--- config.mk ---
export PLATFORM = asap7
export DESIGN_NAME = any1_inst_queue
export DESIGN_NICKNAME = d
export VERILOG_FILES = /design/src/rtl/any1_inst_queue.sv
export SDC_FILE = /design/constraint.sdc
export NUM_CORES = 1
export LEC_CHECK = 0
export BUFFER_PORTS_ARGS = -buffer_cell BUFx3_ASAP7_75t_R
export CAP_MARGIN = 20
export CORE_ASPECT_RATIO = 1.2
export CORE_UTILIZATION = 30
export CORNER = BC
export DETAILED_ROUTE_END_ITERATION = 10
export GPL_TIMING_DRIVEN = 0
export PLACE_DENSITY = 0.58
export SYNTH_ARGS = -nofsm -noshare
export SYNTH_HDL_FRONTEND = slang
export SYNTH_SLANG_ARGS = --single-unit
--- constraint.sdc ---
# times in ps, capacitances in fF
create_clock -name clk_i -period 345 [get_ports clk_i]
set_input_delay 69 -clock clk_i [delete_from_list [all_inputs] [get_ports clk_i]]
set_output_delay 69 -clock clk_i [all_outputs]
set_load 2 [all_outputs]
--- src/rtl/any1_inst_queue.sv ---
// Fetch-to-decode instruction queue: extracts the 32-bit word addressed by ip from
// a fetch line and buffers {ip, pip, predict_taken, ir, misalign} in a DEPTH-entry FIFO.
module any1_inst_queue #(
  parameter int DEPTH = 8,
  parameter int CNTW  = $clog2(DEPTH) + 1
) (
  input  logic            clk_i,
  input  logic            rst_ni,
  input  logic            flush_i,
  input  logic            in_valid_i,
  output logic            in_ready_o,
  input  logic [576:0]    in_i,
  output logic            out_valid_o,
  input  logic            out_ready_i,
  output logic [96:0]     out_o,
  output logic            out_misalign_o,
  output logic [CNTW-1:0] count_o
);

  localparam int              PW       = $clog2(DEPTH);
  localparam logic [31:0]     NOP_INSN = 32'h3F3F3F3F;
  localparam logic [CNTW-1:0] FULL     = CNTW'(DEPTH);

  // Select the addressed word; a misaligned ip yields a NOP so decode never sees a torn word.
  function automatic logic [31:0] extract_ir(input logic [31:0] ip, input logic [511:0] line);
    logic [8:0] base;
    base = {ip[5:2], 5'd0};
    if (ip[1:0] != 2'b00) extract_ir = NOP_INSN;
    else                  extract_ir = line[base +: 32];
  endfunction

  logic [31:0]     w_ip;
  logic [31:0]     w_pip;
  logic            w_pt;
  logic [511:0]    w_line;
  logic [31:0]     w_ir;
  logic            w_misalign;
  logic [97:0]     w_entry;
  logic            w_in_ready;
  logic            w_out_valid;
  logic            w_enq;
  logic            w_deq;
  logic [97:0]     w_head;

  logic [97:0]     r_mem [DEPTH];
  logic [PW-1:0]   r_wptr;
  logic [PW-1:0]   r_rptr;
  logic [CNTW-1:0] r_count;

  assign w_ip       = in_i[576:545];
  assign w_pip      = in_i[544:513];
  assign w_pt       = in_i[512];
  assign w_line     = in_i[511:0];
  assign w_ir       = extract_ir(w_ip, w_line);
  assign w_misalign = (w_ip[1:0] != 2'b00);
  assign w_entry    = {w_ip, w_pip, w_pt, w_ir, w_misalign};

  // Full/empty come from the occupancy count; pointer equality is ambiguous.
  assign w_in_ready  = (r_count != FULL);
  assign w_out_valid = (r_count != '0);
  assign w_enq       = in_valid_i & w_in_ready & ~flush_i;
  assign w_deq       = w_out_valid & out_ready_i & ~flush_i;

  always_ff @(posedge clk_i) begin
    if (!rst_ni) begin
      r_wptr  <= '0;
      r_rptr  <= '0;
      r_count <= '0;
    end else if (flush_i) begin
      r_wptr  <= '0;
      r_rptr  <= '0;
      r_count <= '0;
    end else begin
      if (w_enq) r_wptr <= r_wptr + PW'(1);
      if (w_deq) r_rptr <= r_rptr + PW'(1);
      case ({w_enq, w_deq})
        2'b10:   r_count <= r_count + CNTW'(1);
        2'b01:   r_count <= r_count - CNTW'(1);
        default: r_count <= r_count;
      endcase
    end
  end

  // Storage is data only; stale contents are masked by the count.
  always_ff @(posedge clk_i) begin
    if (w_enq && rst_ni) r_mem[r_wptr] <= w_entry;
  end

  assign w_head = r_mem[r_rptr];

  assign in_ready_o     = w_in_ready;
  assign out_valid_o    = w_out_valid;
  assign out_o          = w_out_valid ? w_head[97:1] : {65'd0, NOP_INSN};
  assign out_misalign_o = w_out_valid & w_head[0];
  assign count_o        = r_count;

endmodule
# After elaboration in Yosys (flattened, before gate mapping)
# Memory sizes are Yosys's and may differ from the RTL's. A register that Yosys moved wholly into a read port is not among the register bits.
# Index checks and enable logic that the tools add are counted.
[op_classes] n_addsub=4 shift=1 n_reduce_logical=5 muxes=7 eq_ne=3 bitwise_logic=7
[ops] op="$shiftx A512 B10 Y32" count=1
[ops] op="$mux W97" count=1
[ops] op="$mux W32" count=1
[ops] op="$pmux W4 S2" count=1
[ops] op="$add A3 B1 Y3 const B" count=2
[ops] op="$mux W3" count=2
[ops] op="$and A1 B1 Y1" count=5
[ops] op="$add A4 B1 Y4 const B" count=1
[ops] op="$ne A4 B4 Y1 const B" count=1
[ops] op="$reduce_bool A2 Y1" count=2
[ops] op="$reduce_bool A4 Y1" count=1
[ops] op="$sub A4 B1 Y4 const B" count=1
[ops] op="$eq A2 B1 Y1 const B" count=1
[ops] op="$eq A2 B2 Y1 const B" count=1
[ops] op="$mux W1" count=2
[ops] op="$not A1 Y1" count=2
[ops] op="$reduce_or A2 Y1" count=1
[ops] op="$logic_and A1 B1 Y1" count=1
[totals] out_inout_bits=104 word_cells=31 n_memories=1 ff_bits=10 inputBits=582 mem_bits_rw=784
[mem_list] memory="r_mem" words=8 width=98 rd=1 rd_ports_with_merged_regs=1 write_ports=1 line="45" source="logic [97:0] r_mem [DEPTH];"

# Longest topological paths before layout
# Gate-level depths: netlist (run 1).
[logic_depth] depth_word=6 ltp_mapped=11

# Worst setup path before layout (run 1)
# OpenSTA, ideal clock, no wires.
[synth_timing] path_type="register to output" start="register with a tool-made name" end="output port out_o[10]" path_stages_with_launch=9 path_slack_ps=83.9 arrival_time_ps=192.1 t_required_ps=276.0 cell_sequence="DFFHQNx1 BUFx2 INVx1 BUFx2 BUFx2 BUFx2 AO21x1 OA211x2 OAI21x1"
[synth_rtl] item="to (decl)" line="15" source="output logic [96:0] out_o,"

==> results of run 1 <==
## state kept, by name, summed over array words and instances (netlist names), named ones only
name	count
r_rptr	3
count_o	4
r_mem	784
r_wptr	3
## worst register-to-register path, delay by kind of cell (launching register included)
kind,cells,stage delay [ps]
AO/OA/AOI/OAI,2,46
buffers and inverters,4,125
flip-flops,1,51
AND/OR/NAND/NOR,1,34
## per-layer routing
layer	track usage, %	part of all wire [%]	wire (µm)
M4	3.87	9.4	2090
M5	3.67	5.1	1120
M6	0	0	0
M3	25.5	52	11400
M2	22.7	34	7520
M7	0	0	0
## power breakdown
group	internal [mW]	total, mW	switching (mW)
clock network	1.86	3.14	1.28
logic	0.868	1.64	0.768
registers	3.83	3.98	0.147
## layout make-up
class	count	area, µm²
Buffer	460	41.4
Clock buffer	66	21.6
Clock inverter	7	0.991
Fill cell	9902	1310
Inverter	570	25.0
Multi-Input combinational cell	3184	317
Sequential cell	797	232
Tap cell	456	13.3
Timing Repair Buffer	683	59.9
## cells in the final DEF (no fill, tap or decap), types with 6 or more instances in the layout
cell / count
BUFx12f_ASAP7_75t_R: 19
BUFx24_ASAP7_75t_R: 39
AO21x1_ASAP7_75t_R: 810
AO221x1_ASAP7_75t_R: 64
OR3x1_ASAP7_75t_R: 84
OA21x2_ASAP7_75t_R: 137
AND3x1_ASAP7_75t_R: 14
AOI22x1_ASAP7_75t_R: 192
NAND2x1_ASAP7_75t_R: 438
NOR2x1_ASAP7_75t_R: 391
OR5x1_ASAP7_75t_R: 9
BUFx6f_ASAP7_75t_R: 27
INVx1_ASAP7_75t_R: 567
BUFx12_ASAP7_75t_R: 6
BUFx3_ASAP7_75t_R: 772
AND2x2_ASAP7_75t_R: 375
OAI21x1_ASAP7_75t_R: 26
BUFx4f_ASAP7_75t_R: 35
OA211x2_ASAP7_75t_R: 474
BUFx2_ASAP7_75t_R: 306
OR2x2_ASAP7_75t_R: 49
OA22x2_ASAP7_75t_R: 32
DFFHQNx1_ASAP7_75t_R: 796
OAI22x1_ASAP7_75t_R: 64
## stage by stage
step           hold WS [ps]  TNS [ps]  total power, mW  instance area (µm²)
6_report               14.0      -838             8.75                  712
3_3_place_gp           34.6     -80.6             5.72                  683
4_1_cts                5.14     -1528             8.78                  711
5_1_grt                10.1     -1872             8.94                  712
3_5_place_dp           34.8     -26.4             5.73                  683
2_1_floorplan          33.9         0             5.20                  610
## timing repair
item                                    CTS  global route
endpoints found under the setup margin   99            98
hold endpoints to repair                  0             0
gates resized for setup                 208            10
gates cloned                              1             0
pin swaps                                 6             7
## logic make-up after synthesis
logic type	Yosys count	share of synthesized area [%]
fa+ha+maj	1	0.0335
compound gates	1804	32.0
flops	797	38.1
xor+xnor	7	0.184
simple gates	1372	19.8
buf+inv	1030	9.93
## worst paths after layout
kind | start | to | slack, ps | depth (start not counted)
worst max-delay path | flip-flop | out_o[76] | -14 | 8
worst min register to register | r_mem[1][19] | r_mem[1][19] | 35 | 1
worst max register to register | count_o[3] | r_mem[5][30] | 75 | 7
worst min-delay path | in_i[561] | r_mem[4][82] | 14 | 2
==> insert_results.sql, run 1 <==
INSERT INTO impl_metrics (metric_group, metric, value, unit) VALUES
('timing', 'post-route-period-util', '104', '%'),
('worst_setup_path', 'crit_path_cell_trace', 'BUFx6f -> BUFx12f -> BUFx6f -> BUFx12f -> OA211x2 -> AO21x1 -> OA211x2 -> BUFx3', ''),
('worst_setup_path', 'crit_type', 'reg -> out', ''),
('clock_tree', 'numCtsBuffers', '42', ''),
('synthesis', 'yosys.area.top_type', 'DFFHQNx1_ASAP7_75t_R', ''),
('power_and_ir_drop', 'cellLeakagePower', '515', 'nW'),
('floorplanning', 'design.portCount', '686', ''),
('timing', 'maxClockFrequency', '2.79', 'GHz'),
('worst_setup_path', 'worst_setup_sp_type', 'flip-flop', ''),
('status', 'failed_checks', 'setup timing', ''),
('synthesis', 'ys_top_cells_by_count', '810 x AO21x1_ASAP7_75t_R, 797 x DFFHQNx1_ASAP7_75t_R, 570 x INVx1_ASAP7_75t_R', ''),
('clock_tree', 'clk_path_buf_depth', '3', ''),
('worst_setup_path', 'worst_path_max_delay_cell', 'DFFHQNx1_ASAP7_75t_R', ''),
('worst_setup_path', 'crit_fanout', '11', ''),
('finish', 'finish.utilization', '35.2', '%'),
('floorplanning', 'die-height', '51.4', 'µm'),
('global_routing', 'first_global_vias', '43600', ''),
('synthesis', 'post_synth_design_cell_area', '610', 'µm²'),
('timing', 'period_minus_slack', '359', 'ps'),
('drt', 'postRouteAntennaNets', '0', ''),
('drt', 'wl_per_cell', '3.56', 'µm'),
('drt', 'drt-pass1-iter-count', '4', ''),
('global_routing', 'grt_start_max_net_pins', '27', ''),
('synthesis', 'synth_top_area_share', '38.1', '%'),
('clock_tree', 'cts_root_buf', 'BUFx16f_ASAP7_75t_R', ''),
('floorplanning', 'core_area', '0.00202', 'mm²'),
('synthesis', 'ys.warnings.count', '1', ''),
('global_routing', 'grt_first_pass_wirelength', '30200', 'µm'),
('synthesis', 'post_synth_num_cell_types', '34', ''),
('worst_setup_path', 'crit_path_end_kind', 'output port', ''),
('placed_design', 'routability_congestion_estimate', '0.623', ''),
('clock_tree', 'htree_levels', '2', ''),
('worst_setup_path', 'cp_data_required_time', '276', 'ps'),
('power_and_ir_drop', 'maximum_vdd_drop', '0.00749', 'V'),
('timing', 'setup-violations-final', '96', ''),
('finish', 'final_layout_size_suffix_gt1_share', '39.8', '%'),
('synthesis', 'synthArstFlopShare', '0', '%'),
('floorplanning', 'die-area', '0.00222', 'mm²'),
('global_routing', 'gr-usage-all-layers', '11.5', '%'),
('timing', 'setup_ws', '-13.8', 'ps'),
('clock_tree', 'postCtsSetupBuffers', '0', ''),
('power_and_ir_drop', 'pwr_density_cell', '12300', 'mW/mm²'),
('drt', 'overall_via_count_from_detail_route', '48800', ''),
('synthesis', 'sequential_to_total_area_share_from_yosys_stat', '38.1', '%'),
('status', 'outcome', 'complete, but fails checks', ''),
('timing', 'worst-slew-pin-transition', '87.6', 'ps'),
('clock_tree', 'clock_latency_of_the_later_clocked_register_in_the_worst_skew_pair', '71', 'ps'),
('clock_tree', 'tritoncts', 'built', ''),
('clock_tree', 'ctsHoldBuffers', '0', ''),
('synthesis', 'synth.area.top_cells', 'DFFHQNx1_ASAP7_75t_R 38%, AO21x1_ASAP7_75t_R 12%, OA211x2_ASAP7_75t_R 9.1%, NAND2x1_ASAP7_75t_R 6.3%, NOR2x1_ASAP7_75t_R 5.6%', ''),
('global_routing', 'grt_overflow', '0', ''),
('synthesis', 'synthCells', '5011', ''),
('clock_tree', 'clkSinkCount', '797', ''),
('drt', 'remaining_drc_errors', '0', ''),
('worst_setup_path', 'critPathBufInv', '5', ''),
('floorplanning', 'die_w', '43.2', 'µm'),
('floorplanning', 'initial_core_util', '30.2', '%'),
('synthesis', 'synthFlopType', 'DFFHQNx1_ASAP7_75t_R', ''),
('placed_design', 'post-dp-hpwl', '17900', 'µm'),
('timing', 'finalClockSkew', '7.86', 'ps'),
('worst_hold_path', 'worstHoldPathType', 'in -> reg', ''),
('timing', 'max-slew-margin-rel', '72.6', '%'),
('finish', 'final_cells', '6223', ''),
('placed_design', 'dp.cells', '6149', ''),
('finish', 'antennaDiodeCount', '0', ''),
('drt', 'dr.first_iter.drc_count', '949', ''),
('clock_tree', 'cts.clk_slew.worst_paths', '17', 'ps'),
('finish', 'area.growth.synth_to_final', '16.7', '%'),
('worst_setup_path', 'timing.critical_path.max_delay_family', 'buffers and inverters', ''),
('drt', 'drt-total-wl', '22200', 'µm'),
('placed_design', 'place_ws', '-5.78', 'ps');
Power figures use the tool's default switching activity.
==> run 2: changes to the inputs <==
--- a/config.mk
+++ b/config.mk
@@ -10,6 +10,7 @@
 export CORE_ASPECT_RATIO = 1.2
 export CORE_UTILIZATION = 30
 export CORNER = BC
+export CTS_BUF_LIST = BUFx4_ASAP7_75t_R BUFx8_ASAP7_75t_R
 export DETAILED_ROUTE_END_ITERATION = 10
 export GPL_TIMING_DRIVEN = 0
 export PLACE_DENSITY = 0.58
==> run 2 against run 1 <==
  * The run still ends with setup timing unresolved
  * Non-clock buffer count is 5 higher
  * Clock power is 1% lower
  * Wire length is 0.85% higher
  * Via count is 1.1% higher
  * Clock skew is 1.1 ps lower
  * Cell area is 0.58% higher
  * Total power is 0.30% lower
  * Global-route usage is 0.098 points higher
  * Sequential cell count stayed put
  * Critical path depth stayed put
  * Largest power group unchanged
==> insert_results.sql, run 2 (synthesized netlist as in run 1, its figures left out) <==
INSERT INTO impl_metrics (metric_group, metric, value, unit) VALUES
('status', 'failed_checks', 'setup timing', ''),
('finish', 'antennaDiodeCount', '0', ''),
('worst_hold_path', 'worstHoldPathType', 'in -> reg', ''),
('worst_setup_path', 'worst_path_max_delay_cell', 'DFFHQNx1_ASAP7_75t_R', ''),
('worst_setup_path', 'cp_data_required_time', '276', 'ps'),
('clock_tree', 'cts_root_buf', 'BUFx8_ASAP7_75t_R', ''),
('global_routing', 'first_global_vias', '44100', ''),
('placed_design', 'post-dp-hpwl', '17900', 'µm'),
('global_routing', 'grt_first_pass_wirelength', '30400', 'µm'),
('global_routing', 'gr-usage-all-layers', '11.6', '%'),
('worst_setup_path', 'crit_path_cell_trace', 'BUFx6f -> BUFx12f -> BUFx12f -> BUFx6f -> OA211x2 -> AO21x1 -> OA211x2 -> BUFx3', ''),
('worst_setup_path', 'arrival_time_of_the_worst_setup_path', '297', 'ps'),
('drt', 'overall_via_count_from_detail_route', '49300', ''),
('worst_setup_path', 'cpPeakStageDelay', '41', 'ps'),
('finish', 'most_used_cells_in_the_layout_excluding_fill_and_tap_cells', '810 x AO21x1_ASAP7_75t_R, 797 x DFFHQNx1_ASAP7_75t_R, 771 x BUFx3_ASAP7_75t_R', ''),
('placed_design', 'routability_congestion_estimate', '0.623', ''),
('timing', 'setup_ws', '-21.5', 'ps'),
('floorplanning', 'initial_core_util', '30.2', '%'),
('timing', 'worst-slew-pin-transition', '86.0', 'ps'),
('timing', 'max-slew-margin-rel', '73.1', '%'),
('finish', 'area.growth.synth_to_final', '17.3', '%'),
('floorplanning', 'core_area', '0.00202', 'mm²'),
('placed_design', 'placed_area', '683', 'µm²'),
('drt', 'drt-total-wl', '22400', 'µm'),
('power_and_ir_drop', 'power', '8.73', 'mW'),
('worst_setup_path', 'crit_fanout', '10', ''),
('clock_tree', 'clkSinkCount', '797', ''),
('worst_setup_path', 'worst_setup_sp_type', 'flip-flop', ''),
('clock_tree', 'htree_levels', '3', ''),
('timing', 'hold_viol', '0', ''),
('clock_tree', 'ctsHoldBuffers', '0', ''),
('timing', 'finalClockSkew', '6.75', 'ps'),
('power_and_ir_drop', 'pwr_density_cell', '12200', 'mW/mm²'),
('finish', 'fin_nets', '6375', ''),
('finish', 'final_cells', '6321', ''),
('floorplanning', 'die-area', '0.00222', 'mm²'),
('timing', 'maxSlewViolCount', '0', ''),
('floorplanning', 'die-height', '51.4', 'µm'),
('timing', 'period_minus_slack', '366', 'ps'),
('timing', 'post-route-period-util', '106', '%'),
('drt', 'average_vias_per_placed_instance', '7.80', ''),
('global_routing', 'grt_start_max_net_pins', '13', ''),
('floorplanning', 'rows', '182', ''),
('status', 'outcome', 'complete, but fails checks', ''),
('worst_setup_path', 'crit_path_end_kind', 'output port', ''),
('clock_tree', 'clock_latency_of_the_later_clocked_register_in_the_worst_skew_pair', '76', 'ps'),
('placed_design', 'place_ws', '-5.78', 'ps'),
('power_and_ir_drop', 'cellLeakagePower', '517', 'nW'),
('clock_tree', 'cts.clk_slew.worst_paths', '12', 'ps'),
('drt', 'remaining_drc_errors', '0', ''),
('floorplanning', 'design.portCount', '686', ''),
('floorplanning', 'die_w', '43.2', 'µm'),
('global_routing', 'grt_overflow', '0', ''),
('timing', 'maxClockFrequency', '2.73', 'GHz'),
('job', 'max_cap_violations', '0', ''),
('timing', 'setup-violations-final', '98', ''),
('timing', 'grt_setup_unrepaired', 'true', ''),
('worst_setup_path', 'crit_type', 'reg -> out', ''),
('drt', 'postRouteAntennaNets', '0', ''),
('finish', 'registers.top_by_ff_count', 'r_mem', ''),
('clock_tree', 'clk_path_buf_depth', '3', ''),
('finish', 'largest_register_ffs', '784', ''),
('placed_design', 'dp.cells', '6149', ''),
('finish', 'post_route_cell_area', '716', 'µm²'),
('drt', 'wl_per_cell', '3.54', 'µm'),
('clock_tree', 'numCtsBuffers', '91', ''),
('power_and_ir_drop', 'maximum_vdd_drop', '0.00355', 'V'),
('drt', 'dr.first_iter.drc_count', '966', ''),
('placed_design', 'buffer_ports.inserted', '682', ''),
('drt', 'drt-pass1-iter-count', '5', ''),
('finish', 'final_layout_size_suffix_gt1_share', '40.9', '%'),
('finish', 'layout.cells.most_common', 'AO21x1_ASAP7_75t_R', ''),
('clock_tree', 'tritoncts', 'built', '');
[run 2: cell count changes in the layout (fill, tap and decap cells not counted), sizes merged]
cell | before | now
INV | 576 | 579
CKINVDC | 1 | 0
BUF | 1209 | 1305
[run 2: worst max-delay path: cells and delay by family, from the launching register on]
family	cells	cell delay [ps]
buf+inv	5	94
compound gates	3	64
flops	1	41
[run 2: metal layers]
metal  routed length (µm)  global-route usage (%)  vias to the layer above
M3                  11500                    25.6                     3079
M7                      0                       0                        -
M5                   1160                    4.02                        6
M2                   7530                    22.7                    27200
M4                   2160                    3.95                      573
M1                      -                       -                    18500
M6                      0                       0                        0
[run 2: report_power, final]
group | total [mW] | internal [mW] | switching [mW]
logic | 1.64 | 0.872 | 0.769
clock network | 3.10 | 1.80 | 1.29
registers | 3.99 | 3.84 | 0.148
[run 2: final timing paths]
check               from            to  slack (ps)  depth (start not counted)
max            flip-flop     out_o[59]         -21                          8
min            in_i[533]  r_mem[4][54]          12                          2
max reg2reg   count_o[3]  r_mem[5][19]          75                          7
min reg2reg  r_mem[1][4]   r_mem[1][4]          35                          1
[run 2: metrics by stage]
step | hold slack, ps | TNS [ps] | utilization, %
after floorplan | 33.9 | 0 | -
after global placement | 34.6 | -80.6 | 33.8
after detailed placement | 34.8 | -26.4 | 33.8
after CTS | 2.99 | -1957 | 35.4
after global routing | 6.00 | -2488 | 35.4
final | 11.5 | -1378 | 35.4
[run 2: area by class of cell]
class                           instances  area [µm²]
Buffer                                460        41.9
Clock buffer                          157        24.6
Multi-Input combinational cell       3184         317
Timing Repair Buffer                  688        60.8
Sequential cell                       797         232
Clock inverter                          9       0.685
Inverter                              570        25.1
Tap cell                              456        13.3
Fill cell                            9961        1300
[run 2: repair_timing]
action                     in CTS  in global routing
setup endpoints to repair      99                 98
pin swaps                       7                  6
gates cloned                    1                  4
gates resized for setup       208                 30
setup buffers                   1                  0
==> run 3: changes to the inputs <==
--- a/config.mk
+++ b/config.mk
@@ -14,6 +14,7 @@
 export DETAILED_ROUTE_END_ITERATION = 10
 export GPL_TIMING_DRIVEN = 0
 export PLACE_DENSITY = 0.58
+export RECOVER_POWER = 100
 export SYNTH_ARGS = -nofsm -noshare
 export SYNTH_HDL_FRONTEND = slang
 export SYNTH_SLANG_ARGS = --single-unit
==> run 3 against run 2 <==
  * The run still ends with setup timing unresolved
  * Wire length about the same
  * Global-route usage is the same
  * Critical path depth did not move
  * Fmax is 0.44% higher
  * Via count is essentially flat
  * Combinational power about the same
  * Clock skew down 0.77 ps
  * Utilization decreased by 0.092 points
  * Sequential power about the same
  * Die area unchanged
  * Critical endpoint unchanged
  * Largest cell class unchanged
==> insert_results.sql, run 3 (synthesized netlist as in run 1, its figures left out) <==
INSERT INTO impl_metrics (metric_group, metric, value, unit) VALUES
('worst_setup_path', 'arrival_time_of_the_worst_setup_path', '296', 'ps'),
('timing', 'holdWs', '12.3', 'ps'),
('power_and_ir_drop', 'maximum_vdd_drop', '0.00355', 'V'),
('timing', 'maxSlewViolCount', '0', ''),
('drt', 'drt-pass1-iter-count', '5', ''),
('placed_design', 'place_ws', '-5.78', 'ps'),
('worst_setup_path', 'cpPeakStageDelay', '41', 'ps'),
('clock_tree', 'ctsHoldBuffers', '0', ''),
('power_and_ir_drop', 'power', '8.73', 'mW'),
('job', 'max_cap_violations', '0', ''),
('timing', 'finalClockSkew', '5.98', 'ps'),
('drt', 'm2_length', '7520', 'µm'),
('drt', 'postRouteAntennaNets', '0', ''),
('global_routing', 'grt_overflow', '0', ''),
('timing', 'worst-slew-pin-transition', '86.2', 'ps'),
('timing', 'hold_viol', '0', ''),
('clock_tree', 'htree_levels', '3', ''),
('timing', 'maxClockFrequency', '2.74', 'GHz'),
('drt', 'remaining_drc_errors', '0', ''),
('floorplanning', 'rows', '182', ''),
('drt', 'wl_per_cell', '3.54', 'µm'),
('finish', 'most_used_cells_in_the_layout_excluding_fill_and_tap_cells', '811 x AO21x1_ASAP7_75t_R, 797 x DFFHQNx1_ASAP7_75t_R, 740 x BUFx3_ASAP7_75t_R', ''),
('floorplanning', 'initial_core_util', '30.2', '%'),
('worst_setup_path', 'crit_type', 'reg -> out', ''),
('worst_setup_path', 'cp_data_required_time', '276', 'ps'),
('finish', 'registers.top_by_ff_count', 'r_mem', ''),
('drt', 'average_vias_per_placed_instance', '7.80', ''),
('timing', 'setup-violations-final', '98', ''),
('clock_tree', 'numCtsBuffers', '91', ''),
('finish', 'fin_nets', '6375', ''),
('placed_design', 'routability_congestion_estimate', '0.623', ''),
('global_routing', 'gr-usage-all-layers', '11.6', '%'),
('timing', 'post-route-period-util', '106', '%'),
('drt', 'route.m3.wl', '11500', 'µm'),
('worst_setup_path', 'worst_path_max_delay_cell', 'DFFHQNx1_ASAP7_75t_R', ''),
('global_routing', 'grt_first_pass_wirelength', '30400', 'µm'),
('finish', 'antennaDiodeCount', '0', ''),
('power_and_ir_drop', 'cellLeakagePower', '512', 'nW'),
('power_and_ir_drop', 'power_report.internal_total', '6.52', 'mW'),
('clock_tree', 'clkSinkCount', '797', ''),
('finish', 'final_layout_size_suffix_gt1_share', '40.9', '%'),
('floorplanning', 'die-height', '51.4', 'µm'),
('floorplanning', 'core_area', '0.00202', 'mm²'),
('status', 'outcome', 'complete, but fails checks', ''),
('clock_tree', 'cts_root_buf', 'BUFx8_ASAP7_75t_R', ''),
('power_and_ir_drop', 'swShare', '25.3', '%'),
('worst_setup_path', 'crit_fanout', '10', ''),
('floorplanning', 'design.portCount', '686', ''),
('placed_design', 'buffer_ports.inserted', '682', ''),
('global_routing', 'first_global_vias', '44100', ''),
('clock_tree', 'clk_path_buf_depth', '3', ''),
('timing', 'grt_setup_unrepaired', 'true', ''),
('drt', 'dr.first_iter.drc_count', '994', ''),
('worst_setup_path', 'worst_setup_sp_type', 'flip-flop', ''),
('clock_tree', 'clock_latency_of_the_later_clocked_register_in_the_worst_skew_pair', '75', 'ps'),
('drt', 'drt-total-wl', '22400', 'µm'),
('power_and_ir_drop', 'power.net_switching', '2.21', 'mW'),
('drt', 'm4RoutedLength', '2180', 'µm'),
('timing', 'period_minus_slack', '365', 'ps'),
('worst_setup_path', 'crit_path_end_kind', 'output port', ''),
('finish', 'layout.cells.most_common', 'AO21x1_ASAP7_75t_R', ''),
('clock_tree', 'tritoncts', 'built', ''),
('drt', 'overall_via_count_from_detail_route', '49300', ''),
('floorplanning', 'die_w', '43.2', 'µm'),
('power_and_ir_drop', 'pwr_density_cell', '12200', 'mW/mm²'),
('power_and_ir_drop', 'combPwrFrac', '18.8', '%'),
('timing', 'max-slew-margin-rel', '73.1', '%'),
('worst_setup_path', 'timing.critical_path.max_delay_family', 'buffers and inverters', ''),
('worst_setup_path', 'critPathBufInv', '5', ''),
('power_and_ir_drop', 'seq_power_share', '45.7', '%'),
('timing', 'setup_ws', '-19.9', 'ps'),
('status', 'failed_checks', 'setup timing', ''),
('global_routing', 'grt_start_max_net_pins', '13', ''),
('placed_design', 'post-dp-hpwl', '17900', 'µm'),
('clock_tree', 'cts.clk_slew.worst_paths', '12', 'ps'),
('floorplanning', 'die-area', '0.00222', 'mm²'),
('worst_hold_path', 'worstHoldPathType', 'in -> reg', ''),
('worst_setup_path', 'crit_path_cell_trace', 'BUFx6f -> BUFx12f -> BUFx12f -> BUFx6f -> OA211x2 -> AO21x1 -> OA211x2 -> BUFx3', ''),
('finish', 'area.growth.synth_to_final', '17.0', '%'),
('finish', 'largest_register_ffs', '784', ''),
('power_and_ir_drop', 'power.clock.fraction', '35.5', '%');
run 3: cell count changes in the layout (fill, tap and decap cells not counted):
cell / change
BUFx6f_ASAP7_75t_R: -1
BUFx4f_ASAP7_75t_R: -4
BUFx3_ASAP7_75t_R: -31
AO21x1_ASAP7_75t_R: +1
BUFx2_ASAP7_75t_R: +42
BUFx12f_ASAP7_75t_R: -6
AO21x2_ASAP7_75t_R: -1
run 3: stage by stage:
step / TNS (ps) / cell area [µm²] / cells / util [%]
finish: -1274 / 714 / 6321 / 35.4
floorplan: 0 / 610 / 5011 / -
CTS: -1957 / 714 / 6317 / 35.4
global placement: -80.6 / 683 / 6149 / 33.8
detailed placement: -26.4 / 683 / 6149 / 33.8
global route: -2492 / 714 / 6321 / 35.4
run 3: area by class of cell:
type | instances | area, µm²
Buffer | 460 | 40.1
Clock buffer | 157 | 24.6
Clock inverter | 9 | 0.685
Fill cell | 9990 | 1310
Inverter | 570 | 25.1
Multi-Input combinational cell | 3184 | 317
Sequential cell | 797 | 232
Tap cell | 456 | 13.3
Timing Repair Buffer | 688 | 60.7
run 3: worst paths after layout:
kind / start / endpoint / slack, ps / depth (start not counted)
worst min register to register: r_mem[1][4] / r_mem[1][4] / 35 / 1
worst min-delay path: in_i[533] / r_mem[4][54] / 12 / 2
worst max register to register: count_o[2] / r_mem[4][71] / 50 / 9
worst max-delay path: flip-flop / out_o[59] / -20 / 8
run 3: routing by layer:
layer	vias up	track usage, %	share of wire (%)
M3	3140	25.6	51
M7	-	0	0.013
M4	572	3.95	9.7
M2	27100	22.7	34
M5	8	4.02	5.1
M6	4	0	0
M1	18500	-	-
run 3: timing repair:
action	CTS	global route
cloned	1	4
resized for setup	208	30
setup endpoints to repair	99	98
hold endpoints to repair	0	0
setup buffers	1	0
pin swaps	7	6
run 3: power groups by stage:
stage	Sequential, mW	Clock, mW	Combinational [mW]
finish	3.99	3.09	1.64
detailed placement	4.10	0	1.63
global placement	4.10	0	1.62
CTS	3.99	3.11	1.64
floorplan	4.09	0	1.11
global route	4.00	3.23	1.71
run 3: worst reg2reg max path, stage by stage, from the launching register on:
cell and delay, ps:
DFFHQNx1_ASAP7_75t_R 34, BUFx2_ASAP7_75t_R 22, AND3x2_ASAP7_75t_R 21, AO21x1_ASAP7_75t_R 23
BUFx2_ASAP7_75t_R 28, OR5x1_ASAP7_75t_R 39, BUFx2_ASAP7_75t_R 33, BUFx2_ASAP7_75t_R 51
NAND2x1_ASAP7_75t_R 16, OA21x2_ASAP7_75t_R 17
